**src/rtl/tdm_demux8_if.sv**
```systemverilog
// Serial-link side and parallel-channel side of the 8:1 TDM demultiplexer.
//   din, din_valid, sync   : serial slot bit, its qualifier and the slot-0 marker
//   d0..d7                 : last complete frame, one bit per channel
//   s2,s1,s0               : slot expected next (s2 = MSB)
//   locked                 : receiver is aligned to the frame
//   frame_valid, sync_err  : one-cycle event pulses
// master = link/consumer side, slave = the demultiplexer.
interface tdm_demux8_if;
   logic din;
   logic din_valid;
   logic sync;
   logic d0, d1, d2, d3, d4, d5, d6, d7;
   logic s2, s1, s0;
   logic locked;
   logic frame_valid;
   logic sync_err;

   modport master (
      output din, din_valid, sync,
      input  d0, d1, d2, d3, d4, d5, d6, d7,
      input  s2, s1, s0, locked, frame_valid, sync_err
   );

   modport slave (
      input  din, din_valid, sync,
      output d0, d1, d2, d3, d4, d5, d6, d7,
      output s2, s1, s0, locked, frame_valid, sync_err
   );
endinterface

```
**src/rtl/tdm_demux8.sv**
```systemverilog
// Receive end of the 8:1 TDM channel mux. Tracks the slot of each valid serial
// bit, assembles a shadow frame and publishes all 8 channels in parallel when
// slot 7 arrives. Drops back to HUNT after IDLE_LIMIT idle cycles while locked.
// Ports:
//   clk  : rising-edge clock
//   rst  : asynchronous active-high reset
//   bus  : tdm_demux8_if.slave (serial input, channel outputs, status)
module tdm_demux8 #(
   parameter int unsigned IDLE_W     = 4,
   parameter int unsigned IDLE_LIMIT = 15
) (
   input  logic          clk,
   input  logic          rst,
   tdm_demux8_if.slave   bus
);

   localparam int unsigned SLOT_W = 3;
   localparam int unsigned FRAME_W = 8;
   localparam bit IDLE_EN = (IDLE_LIMIT != 0);
   localparam logic [IDLE_W-1:0] IDLE_LAST = IDLE_W'(IDLE_LIMIT - 1);

   typedef enum logic {
      HUNT   = 1'b0,
      LOCKED = 1'b1
   } state_t;

   state_t              state, state_nxt;
   logic [SLOT_W-1:0]   slot_q, slot_nxt;
   logic [FRAME_W-1:0]  shadow_q, shadow_nxt;
   logic [FRAME_W-1:0]  dout_q, dout_nxt;
   logic                fv_q, fv_nxt;
   logic                err_q, err_nxt;
   logic [IDLE_W-1:0]   idle_q, idle_nxt;
   logic                idle_hit;

   // Last idle cycle of the allowed gap: this edge drops the lock.
   assign idle_hit = IDLE_EN && (state == LOCKED) && !bus.din_valid && (idle_q == IDLE_LAST);

   // State register
   always_ff @(posedge clk or posedge rst) begin
      if (rst) state <= HUNT;
      else     state <= state_nxt;
   end

   // Next-state logic
   always_comb begin
      state_nxt = state;
      case (state)
         HUNT:    if (bus.din_valid && bus.sync) state_nxt = LOCKED;
         LOCKED:  if (idle_hit)                  state_nxt = HUNT;
         default: state_nxt = HUNT;
      endcase
   end

   // Datapath/output next values
   always_comb begin
      slot_nxt   = slot_q;
      shadow_nxt = shadow_q;
      dout_nxt   = dout_q;
      fv_nxt     = 1'b0;
      err_nxt    = 1'b0;
      idle_nxt   = idle_q;
      case (state)
         HUNT: begin
            idle_nxt = '0;
            // Shadow is already clear in HUNT, so loading slot 0 is a full reload.
            if (bus.din_valid && bus.sync) begin
               shadow_nxt = {7'b0, bus.din};
               slot_nxt   = SLOT_W'(1);
            end
         end
         LOCKED: begin
            if (bus.din_valid) begin
               idle_nxt = '0;
               if (bus.sync && (slot_q != '0)) begin
                  // Misaligned sync (including slot 7): drop the partial frame, realign.
                  err_nxt    = 1'b1;
                  shadow_nxt = {7'b0, bus.din};
                  slot_nxt   = SLOT_W'(1);
               end else begin
                  shadow_nxt[slot_q] = bus.din;
                  slot_nxt           = slot_q + SLOT_W'(1);
                  if (slot_q == SLOT_W'(7)) begin
                     // Slot 7 bit goes straight to d7 on the publishing edge.
                     dout_nxt = {bus.din, shadow_q[6:0]};
                     fv_nxt   = 1'b1;
                  end
               end
            end else if (idle_hit) begin
               idle_nxt   = '0;
               slot_nxt   = '0;
               shadow_nxt = '0;
            end else if (idle_q != '1) begin
               idle_nxt = idle_q + IDLE_W'(1);
            end
         end
         default: begin
            idle_nxt = '0;
         end
      endcase
   end

   // Datapath/output registers
   always_ff @(posedge clk or posedge rst) begin
      if (rst) begin
         slot_q   <= '0;
         shadow_q <= '0;
         dout_q   <= '0;
         fv_q     <= 1'b0;
         err_q    <= 1'b0;
         idle_q   <= '0;
      end else begin
         slot_q   <= slot_nxt;
         shadow_q <= shadow_nxt;
         dout_q   <= dout_nxt;
         fv_q     <= fv_nxt;
         err_q    <= err_nxt;
         idle_q   <= idle_nxt;
      end
   end

   assign bus.d0          = dout_q[0];
   assign bus.d1          = dout_q[1];
   assign bus.d2          = dout_q[2];
   assign bus.d3          = dout_q[3];
   assign bus.d4          = dout_q[4];
   assign bus.d5          = dout_q[5];
   assign bus.d6          = dout_q[6];
   assign bus.d7          = dout_q[7];
   assign bus.s2          = slot_q[2];
   assign bus.s1          = slot_q[1];
   assign bus.s0          = slot_q[0];
   assign bus.locked      = (state == LOCKED);
   assign bus.frame_valid = fv_q;
   assign bus.sync_err    = err_q;

endmodule

```
**src/flat_wrapper.sv**
```systemverilog
// flat-port wrapper written by rule: the top's interface ports become plain ports
module tdm_demux8_flat 
#(
   parameter int unsigned IDLE_W     = 4,
   parameter int unsigned IDLE_LIMIT = 15
)
  (clk, rst, bus_din, bus_din_valid, bus_sync, bus_d0, bus_d1, bus_d2, bus_d3, bus_d4, bus_d5, bus_d6, bus_d7, bus_s2, bus_s1, bus_s0, bus_locked, bus_frame_valid, bus_sync_err);
  tdm_demux8_if bus_i ();
  input  logic clk;
  input  logic rst;
  input wire logic [$bits(bus_i.din)-1:0] bus_din;
  input wire logic [$bits(bus_i.din_valid)-1:0] bus_din_valid;
  input wire logic [$bits(bus_i.sync)-1:0] bus_sync;
  output wire logic [$bits(bus_i.d0)-1:0] bus_d0;
  output wire logic [$bits(bus_i.d1)-1:0] bus_d1;
  output wire logic [$bits(bus_i.d2)-1:0] bus_d2;
  output wire logic [$bits(bus_i.d3)-1:0] bus_d3;
  output wire logic [$bits(bus_i.d4)-1:0] bus_d4;
  output wire logic [$bits(bus_i.d5)-1:0] bus_d5;
  output wire logic [$bits(bus_i.d6)-1:0] bus_d6;
  output wire logic [$bits(bus_i.d7)-1:0] bus_d7;
  output wire logic [$bits(bus_i.s2)-1:0] bus_s2;
  output wire logic [$bits(bus_i.s1)-1:0] bus_s1;
  output wire logic [$bits(bus_i.s0)-1:0] bus_s0;
  output wire logic [$bits(bus_i.locked)-1:0] bus_locked;
  output wire logic [$bits(bus_i.frame_valid)-1:0] bus_frame_valid;
  output wire logic [$bits(bus_i.sync_err)-1:0] bus_sync_err;
  assign bus_i.din = bus_din;
  assign bus_i.din_valid = bus_din_valid;
  assign bus_i.sync = bus_sync;
  assign bus_d0 = bus_i.d0;
  assign bus_d1 = bus_i.d1;
  assign bus_d2 = bus_i.d2;
  assign bus_d3 = bus_i.d3;
  assign bus_d4 = bus_i.d4;
  assign bus_d5 = bus_i.d5;
  assign bus_d6 = bus_i.d6;
  assign bus_d7 = bus_i.d7;
  assign bus_s2 = bus_i.s2;
  assign bus_s1 = bus_i.s1;
  assign bus_s0 = bus_i.s0;
  assign bus_locked = bus_i.locked;
  assign bus_frame_valid = bus_i.frame_valid;
  assign bus_sync_err = bus_i.sync_err;
  tdm_demux8 #(.IDLE_W(IDLE_W), .IDLE_LIMIT(IDLE_LIMIT)) u_core (.clk(clk), .rst(rst), .bus(bus_i));
endmodule
```
**config.mk**
```make
export PLATFORM = ihp-sg13g2
export DESIGN_NAME = tdm_demux8_flat
export DESIGN_NICKNAME = d
export VERILOG_FILES = /design/src/rtl/tdm_demux8_if.sv /design/src/rtl/tdm_demux8.sv /design/src/flat_wrapper.sv
export SDC_FILE = /design/constraint.sdc
export NUM_CORES = 1
export LEC_CHECK = 0
export ABC_AREA = 0
export BUFFER_PORTS_ARGS = -buffer_cell sg13g2_buf_2
export CORE_AREA = 20 20 87 90
export CTS_BUF_LIST = sg13g2_buf_2
export DETAILED_ROUTE_END_ITERATION = 6
export DIE_AREA = 0 0 107 110
export GPL_ROUTABILITY_DRIVEN = 0
export HOLD_SLACK_MARGIN = 0.08
export PLACE_DENSITY = 0.76
export SLEW_MARGIN = 20
export SYNTH_ARGS = -nofsm -noshare
export SYNTH_HDL_FRONTEND = slang
export SYNTH_SLANG_ARGS = --single-unit
export TNS_END_PERCENT = 20
```
**constraint.sdc**
```tcl
create_clock -name clk -period 0.9 [get_ports clk]
set_clock_uncertainty 0.05 [all_clocks]
set_input_delay 0 -clock clk [delete_from_list [all_inputs] [get_ports clk]]
set_output_delay 0 -clock clk [all_outputs]
set_load 0.05 [all_outputs]
```
==> results_dict.tcl, run 1 <==
set metrics [dict create \
    status "complete, but fails checks" \
    violations "setup timing" \
    pwr-share-comb 0.195 \
    ys_types 27 \
    fin_crit_sh 1.07 \
    synthTopCellsByCount "25 x dfrbpq_1, 16 x o21ai_1, 14 x inv_1, 9 x mux2_1, 8 x nand3_1" \
    worstSetupPathType "register to register" \
    p_switching_mw 0.592 \
    synth_area_leaders "dfrbpq_1 54%, mux2_1 7.2%, o21ai_1 6.4%, inv_1 3.4%, nand3_1 3.2%" \
    track_usage 0.0537 \
    fin_ws_ps -62.3 \
    portBuffers 18 \
    cts_sinks 25 \
    start_kind "register" \
    via_per_inst 5.91 \
    syn_area_sq_um 2260 \
    syn_to_final_growth_pct 25.7 \
    drive_above_1_share 0.250 \
    rows 17 \
    drc 0 \
    seq_power_share 0.668 \
    antenna_found_initial 0 \
    clockPowerShare 0.137 \
    grt_start_max_net_pins 9 \
    maxCapViolCount 0 \
    yosysMostFrequentCell "dfrbpq_1" \
    final_nets 196 \
    cp.required_ps 930 \
    clk_pin_slew_ps 80 \
    fmax_mhz 1040 \
    cts_tree "done" \
    power_density_nw_per_um2 897 \
    setup_viol 13 \
    initial_utilization 0.528 \
    crit_fanout 5 \
    cp.arrival_ps 1000 \
    vias 1134 \
    core-area_sq_um 4290 \
    clk_latency_ps 210 \
    clockBufferDepth 2 \
    end_kind "register" \
    synth_comb_area_leader "simple AND/OR/NAND/NOR gates" \
    critPathMaxStageDelay_ps 220 \
    fin_setup_tns_ps -470 \
    grt_pass1_wl_mm 6.96 \
    p_leak_nw 105 \
    critPathSlowestCell "dfrbpq_2" \
    cts-root-buf "buf_2" \
    dieArea_sq_um 11800 \
    swShare 0.232 \
    synth_warnings 1 \
    synth_xor_area_frac 0.0128 \
    stdcell_area_sq_um 2840 \
    fin_crit_ps 962 \
    hold_violations 0 \
    max-slew-margin-rel 0.931 \
    wirelength_mm 4.29 \
    syn-mean-instance-area_sq_um 18.1 \
    cts_buffers 5 \
    synthesis.instances 125 \
    synth_compound_area_frac 0.143 \
    crit_chain "or3_1 > buf_1 > mux2_1 > a22oi_1 > o21ai_1" \
    io-pin-count 19 \
    synthSimpleGateAreaFrac 0.160 \
    final_max_slew_viol_count 0 \
    seq_area_frac_synth 0.541 \
    path_delay_family "flip-flops" \
    htree_levels 2 \
    antenna_cells 0 \
    grt_pass1_vias 1138 \
    p_int_mw 1.96 \
    die_y_um 110 \
    yosysTopAreaCell "dfrbpq_1" \
    detail-route-antenna-nets 0 \
    wl_per_cell_um 22.3 \
    first_iter_violations 89 \
    die_x_um 107 \
    drt_first_pass_iters 4 \
    grt_setup_unrepaired "true" \
    vdd_drop_max_uv 6270 \
    synthMuxAreaShare 0.0722 \
    drv_fanout 0 \
    final_util 0.663 \
    hold_buffers 1 \
    synth-main-ff-cell "dfrbpq_1" \
    cp_num_buf_inv 1 \
    place_area_sq_um 2630 \
    syn_nets 130 \
    nFillCells 225 \
    hpwl_mm 3.22 \
    grt_overflow 0 \
    synth_top_area_frac 0.541 \
    worstMarginPinSlew_ps 174 \
    taps 0 \
    ys_ff_latch 25 \
    hp-class "input pin to register" \
    r2r_slack_ps -60 \
]
-- power by group through the flow --
stage	combinational, mW	clock (mW)	sequential [mW]
after floorplan	0.187	0	1.84
after global placement	0.436	0	1.73
after detailed placement	0.444	0	1.74
after CTS	0.467	0.356	1.70
after global routing	0.540	0.407	1.71
final	0.497	0.350	1.70
-- through the flow --
| stage | setup slack [ps] | instances | hold slack [ps] | total power, mW |
|---|---|---|---|---|
| after detailed placement | -68.8 | 174 | 177 | 2.18 |
| after global routing | -131 | 192 | 64.3 | 2.66 |
| after global placement | -1.71 | 174 | 176 | 2.17 |
| after CTS | -39.9 | 187 | 42.6 | 2.53 |
| after floorplan | -68.3 | 125 | 79.1 | 2.03 |
| final | -62.3 | 192 | 70.3 | 2.55 |
-- routing by layer --
layer	routed length, um	share of wire	vias to the layer above	GRT usage
Metal2	2280	0.53	505	0.136
Metal3	1790	0.42	41	0.0825
Metal4	214	0.050	0	0.00120
Metal1	-	-	588	-
Metal5	0	0	-	0
-- cell families (layout without fill, tap and decap cells) --
kind of cell	count (synthesis)	in the layout
AO/OA/AOI/OAI	32	32
buffers and inverters	18	85
XOR/XNOR	2	2
AND/OR/NAND/NOR	39	39
multiplexers	9	9
flip-flops	25	25
-- worst min-delay path, delay by kind of cell --
kind,cells,cell delay [ps]
buffers and inverters,2,210
AND/OR/NAND/NOR,1,80
-- flip-flops by register name, summed over array words and instances (netlist names) --
name / flops
u_core.bus.sync_err: 1
u_core.idle_q: 4
u_core.shadow_q: 7
u_core.dout_q: 8
u_core.slot_q: 3
u_core.bus.frame_valid: 1
u_core.bus.locked: 1
-- layout by cell type, fill, tap and decap left out --
cell / Yosys / layout
xnor2_1: 2 / 2
nand4_1: 1 / 1
a22oi_1: 4 / 4
dfrbpq_2: 0 / 4
nor2_1: 7 / 7
nor3_1: 3 / 2
buf_1: 1 / 34
dfrbpq_1: 25 / 21
dlygate4sd3_1: 0 / 1
nor2b_2: 0 / 1
nor2b_1: 5 / 4
a21oi_1: 7 / 7
or3_1: 1 / 1
a221oi_1: 2 / 2
a21o_1: 1 / 1
nor4_2: 1 / 3
nand2_1: 7 / 5
buf_4: 0 / 1
inv_1: 14 / 16
and4_1: 1 / 1
nor3_2: 0 / 1
inv_4: 0 / 1
nand3_1: 8 / 8
a21oi_2: 2 / 2
nand2b_1: 1 / 1
buf_2: 1 / 30
o21ai_1: 16 / 16
buf_8: 1 / 2
nand2_2: 1 / 3
mux2_1: 9 / 9
and3_1: 1 / 1
-- layout make-up --
type | count | area (sq um) | share of cell area
clock inverters | 3 | 16.3 | 0.00574
inverters | 14 | 81.6 | 0.0287
repair buffers | 63 | 552 | 0.194
clock buffers | 5 | 45.4 | 0.0160
flip-flops and latches | 25 | 1230 | 0.433
multi-input cells | 82 | 916 | 0.322
-- what timing repair did --
item,in CTS,in global routing
gates resized for setup,3,8
pin swaps,3,6
endpoints found under the hold margin,8,3
endpoints found under the setup margin,21,20
setup buffers,4,5
-- path summary, 6_finish.rpt --
kind / from / to / cells after the start
setup / recovery: u_core.slot_q[0] / u_core.shadow_q[0] / 5
hold / removal: bus_sync / u_core.bus.frame_valid / 3
setup reg to reg: u_core.slot_q[0] / u_core.shadow_q[0] / 5
hold reg to reg: u_core.shadow_q[1] / u_core.shadow_q[1] / 2
max in group asynchronous: rst / u_core.dout_q[2] / 3
min in group asynchronous: rst / u_core.shadow_q[1] / 2
Power figures use the tool's default switching activity.
==> run 2: changes to the inputs <==
--- a/config.mk
+++ b/config.mk
@@ -13,7 +13,7 @@
 export DIE_AREA = 0 0 107 110
 export GPL_ROUTABILITY_DRIVEN = 0
 export HOLD_SLACK_MARGIN = 0.08
-export PLACE_DENSITY = 0.76
+export PLACE_DENSITY = 0.73
 export SLEW_MARGIN = 20
 export SYNTH_ARGS = -nofsm -noshare
 export SYNTH_HDL_FRONTEND = slang
==> run 2 against run 1 <==
- the run still ends with setup timing unresolved
- register-to-register slack is essentially flat
- worst hold slack lost 5.7 ps
- sequential power is essentially flat
- cell count shrank 5.2%
- clock power shrank 1%
- maximum frequency shrank 2.3%
- largest cell class unchanged
- non-clock buffer count shrank 10
- global-route usage shrank 0.47 points
- setup slack lost 23 ps
- power shrank 1.5%
- wire length shrank 4.3%
==> results_dict.tcl, run 2 (same netlist as run 1, synthesis figures left out) <==
set metrics [dict create \
    fin_crit_ps 985 \
    dieArea_sq_um 11800 \
    die_y_um 110 \
    status "complete, but fails checks" \
    antenna_found_initial 0 \
    cts-root-buf "buf_2" \
    multi_input_area_sq_um 884 \
    largest-register "u_core.dout_q" \
    initial_utilization 0.528 \
    fin_ws_ps -84.9 \
    power_density_nw_per_um2 916 \
    clockBufferDepth 2 \
    drt_first_pass_iters 4 \
    grt_overflow 0 \
    hpwl_mm 3.20 \
    worstMarginPinSlew_ps 206 \
    rows 17 \
    wl_per_cell_um 22.5 \
    final_max_slew_viol_count 0 \
    drc 0 \
    taps 0 \
    final_util 0.640 \
    placed_cells 168 \
    reg_top3 "u_core.dout_q x8, u_core.shadow_q x7, u_core.idle_q x4" \
    seq_power_share 0.678 \
    grt_pass1_wl_mm 6.36 \
    detail-route-antenna-nets 0 \
    end_kind "register" \
    core-area_sq_um 4290 \
    cts_tree "done" \
    hp-class "input pin to register" \
    violations "setup timing" \
    swShare 0.228 \
    htree_levels 2 \
    nFillCells 228 \
    final_nets 186 \
    worstSetupPathType "input pin to register" \
    fin_cells 182 \
    wirelength_mm 4.10 \
    p_switching_mw 0.572 \
    setup_viol 14 \
    p_leak_nw 111 \
    track_usage 0.0489 \
    grt_setup_unrepaired "true" \
    largest_reg_flops 8 \
    drv_fanout 0 \
    grt_pass1_vias 1048 \
    grt_start_max_net_pins 9 \
    p_int_mw 1.94 \
    crit_fanout 8 \
    clockPowerShare 0.137 \
    cts_buffers 5 \
    seqCellArea_sq_um 1230 \
    mostFrequentLayoutCells "27 x buf_2, 25 x buf_1, 21 x dfrbpq_1" \
    cp.arrival_ps 1010 \
    maxCapViolCount 0 \
    io-pin-count 19 \
    first_iter_violations 97 \
    die_x_um 107 \
    layout.cells.most_common "buf_2" \
    fmax_mhz 1020 \
    drive_above_1_share 0.220 \
    clk_pin_slew_ps 60 \
    fin_crit_sh 1.09 \
    start_kind "input pin" \
    vdd_drop_max_uv 5840 \
    pwr-share-comb 0.185 \
    hold_violations 0 \
    cts_sinks 25 \
    clk_latency_ps 200 \
    vias 1083 \
    portBuffers 18 \
    max-slew-margin-rel 0.918 \
    via_per_inst 5.95 \
    syn_to_final_growth_pct 21.3 \
    cp.required_ps 930 \
    antenna_cells 0 \
]
-- run 2: cell count changes in the layout (fill, tap and decap cells not counted), sizes merged --
cell	change
buf	-13
dlygate4sd3	+3
-- run 2: routing by layer --
| metal | track usage | up-vias | wire length (um) |
|---|---|---|---|
| Metal5 | 0 | - | 0 |
| Metal4 | 0 | 0 | 171 |
| Metal3 | 0.0768 | 43 | 1720 |
| Metal2 | 0.124 | 471 | 2210 |
| Metal1 | - | 569 | - |
-- run 2: critical path: stages --
cell,delay (ps)
buf_2,80
dlygate4sd3_1,430
nor4_2,210
buf_8,140
mux2_1,150
-- run 2: cell type report --
class | instances | share of cell area
clock buffer | 5 | 0.0165
multi-input combinational | 82 | 0.322
inverter | 14 | 0.0298
clock inverter | 3 | 0.00595
sequential | 25 | 0.449
timing repair buffer | 53 | 0.177
-- run 2: per-stage QoR --
step / setup TNS [ps] / hold slack, ps / area [sq um] / power [mW] / setup slack [ps]
after CTS: -693 / 19.3 / 2690 / 2.51 / -56.9
after floorplan: -653 / 79.1 / 2280 / 2.03 / -68.3
after global routing: -1210 / 56.7 / 2740 / 2.61 / -98.8
after global placement: -165 / 175 / 2590 / 2.16 / -47.1
after detailed placement: -508 / 177 / 2590 / 2.18 / -64.0
final: -791 / 64.6 / 2740 / 2.51 / -84.9
-- run 2: power groups by stage --
| stage | sequential [mW] | clock (mW) | combinational, mW |
|---|---|---|---|
| finish | 1.70 | 0.345 | 0.465 |
| global route | 1.71 | 0.403 | 0.503 |
| CTS | 1.70 | 0.357 | 0.449 |
| detailed placement | 1.74 | 0 | 0.438 |
| global placement | 1.73 | 0 | 0.428 |
| floorplan | 1.84 | 0 | 0.187 |
-- run 2: worst paths after layout --
path,startpoint,to,slack (ps),cells after the start
max in group asynchronous,rst,u_core.dout_q[4],90,4
max reg2reg,u_core.slot_q[2],u_core.shadow_q[3],-60,4
min reg2reg,u_core.shadow_q[1],u_core.shadow_q[1],260,2
max,bus_sync,u_core.dout_q[1],-80,5
min in group asynchronous,rst,u_core.dout_q[0],440,3
min,bus_din_valid,u_core.bus.sync_err,60,4
-- run 2: what timing repair did --
item | CTS | global route
hold buffers | 2 | 2
setup endpoints to repair | 17 | 19
pin swaps | 1 | 2
setup buffers | 1 | 1
hold endpoints to repair | 8 | 3
resized for setup | 1 | 3
==> run 3: changes to the inputs <==
==> constraint.sdc (replaced) <==
create_clock -name clk -period 0.9 [get_ports clk]
set_clock_uncertainty 0.05 [all_clocks]
set_input_delay 0.18 -clock clk [delete_from_list [all_inputs] [get_ports clk]]
set_output_delay 0.18 -clock clk [all_outputs]
set_load 0.05 [all_outputs]
==> run 3 against run 2 <==
- the flow still finishes with violations (setup timing)
- final area up 5.3%
- power up 3.7%
- sequential power about the same
- critical endpoint is now u_core.shadow_q[2]
- sequential share of layout area down 2.3 points
- wire length up 9.1%
- clock-buffer cell count unchanged
- via count up 5.6%
- cell count up 6.6%
- largest cell class unchanged
- global-route usage up 0.46 points
- first-iteration DRC count down 10%
==> results_dict.tcl, run 3 (same netlist as run 1, synthesis figures left out) <==
set metrics [dict create \
    start_kind "register" \
    drc 0 \
    io-pin-count 19 \
    wl_per_cell_um 23.1 \
    p_leak_nw 103 \
    r2r_slack_ps -90 \
    top_usage_layer "Metal2" \
    hp-class "input pin to register" \
    largest-register "u_core.dout_q" \
    reg_top3 "u_core.dout_q x8, u_core.shadow_q x7, u_core.idle_q x4" \
    fin_cells 194 \
    drive_above_1_share 0.237 \
    grt_pass1_vias 1114 \
    crit_chain "buf_1 > nor2b_1 > a221oi_1 > nor3_1 > o21ai_1" \
    grt_util_metal4 0.00281 \
    clk_pin_slew_ps 90 \
    cts_tree "done" \
    fin_crit_ps 988 \
    die_y_um 110 \
    antenna_cells 0 \
    portBuffers 18 \
    hold_buffers 0 \
    cts_buffers 5 \
    violations "setup timing" \
    rows 17 \
    fin_crit_sh 1.10 \
    grt_pass1_wl_mm 6.90 \
    critPathMaxStageDelay_ps 240 \
    antenna_found_initial 0 \
    core-area_sq_um 4290 \
    largest_reg_flops 8 \
    layout.cells.most_common "buf_1" \
    final_util 0.674 \
    final_max_slew_viol_count 0 \
    detail-route-antenna-nets 0 \
    first_iter_violations 87 \
    drv_fanout 0 \
    grt_overflow 0 \
    via_per_inst 5.90 \
    initial_utilization 0.528 \
    grt_start_max_net_pins 9 \
    vdd_drop_max_uv 5870 \
    dieArea_sq_um 11800 \
    worstMarginPinSlew_ps 222 \
    crit_fanout 6 \
    cts-root-buf "buf_2" \
    track_usage 0.0536 \
    metal3_usage 0.0780 \
    wirelength_mm 4.48 \
    max-slew-margin-rel 0.911 \
    hold_violations 0 \
    cts_sinks 25 \
    final_nets 198 \
    clk_latency_ps 210 \
    syn_to_final_growth_pct 27.7 \
    htree_levels 2 \
    drt_first_pass_iters 4 \
    grt_use_metal2 0.140 \
    end_kind "register" \
    setup_viol 17 \
    status "complete, but fails checks" \
    mostFrequentLayoutCells "39 x buf_1, 25 x buf_2, 21 x dfrbpq_1" \
    power_density_nw_per_um2 901 \
    path_delay_family "simple AND/OR/NAND/NOR gates" \
    cp.required_ps 930 \
    critPathSlowestCell "dfrbpq_2" \
    grt_setup_unrepaired "true" \
    taps 0 \
    placed_cells 177 \
    fin_setup_tns_ps -733 \
    die_x_um 107 \
    clockBufferDepth 2 \
    maxCapViolCount 0 \
    fmax_mhz 1010 \
    vias 1144 \
    fin_ws_ps -88.2 \
    cp_num_buf_inv 1 \
    worstSetupPathType "register to register" \
    cp.arrival_ps 1010 \
    hpwl_mm 3.33 \
]
## run 3: changes by cell type in the layout (fill, tap and decap cells not counted), moves of 2 or more
cell / delta
nor4_1: -2
buf_2: -2
buf_1: +14
nor4_2: +2
buf_8: +4
dlygate4sd3_1: -4
## run 3: through the flow
step | hold WS, ps | setup slack, ps | power (mW) | cell area [sq um]
2_1_floorplan | 227 | -68.3 | 2.03 | 2280
3_3_place_gp | 241 | -78.0 | 2.17 | 2660
3_5_place_dp | 247 | -104 | 2.19 | 2660
4_1_cts | 201 | -59.7 | 2.56 | 2820
5_1_grt | 212 | -121 | 2.69 | 2890
6_report | 229 | -88.2 | 2.60 | 2890
## run 3: timing repair
action,4_1_cts,5_1_grt
setup buffers,4,5
endpoints found under the setup margin,19,22
gates resized for setup,11,5
pin swaps,5,5
## run 3: tightest hold or removal path, delay by kind of cell
kind | cells | cell delay [ps]
buffers and inverters | 2 | 190
and+or+nand+nor | 1 | 70
## run 3: final timing paths
| path | start | to | depth (start not counted) |
|---|---|---|---|
| max in group asynchronous | rst | u_core.idle_q[0] | 3 |
| worst min register to register | u_core.shadow_q[1] | u_core.shadow_q[1] | 2 |
| worst min-delay path | bus_sync | u_core.bus.frame_valid | 3 |
| worst max register to register | u_core.slot_q[0] | u_core.shadow_q[2] | 5 |
| min in group asynchronous | rst | u_core.shadow_q[0] | 3 |
| worst max-delay path | u_core.slot_q[0] | u_core.shadow_q[2] | 5 |
## run 3: final cells by class
cell class                 count  area (sq um)
clock inverter                 3          16.3
sequential                    25          1230
timing repair buffer          65           597
fill                         218          1400
multi-input combinational     82           916
clock buffer                   5          45.4
inverter                      14          81.6
## run 3: power by group
part           total [mW]  switching [mW]  internal, mW
clock               0.360           0.238         0.122
combinational       0.543           0.322         0.221
sequential           1.70          0.0582          1.64
## run 3: per-layer routing
layer | wire length (um) | share of wire | up-vias
Metal1 | - | - | 593
Metal2 | 2510 | 0.56 | 504
Metal3 | 1770 | 0.40 | 47
Metal4 | 187 | 0.042 | 0
Metal5 | 0 | 0 | -
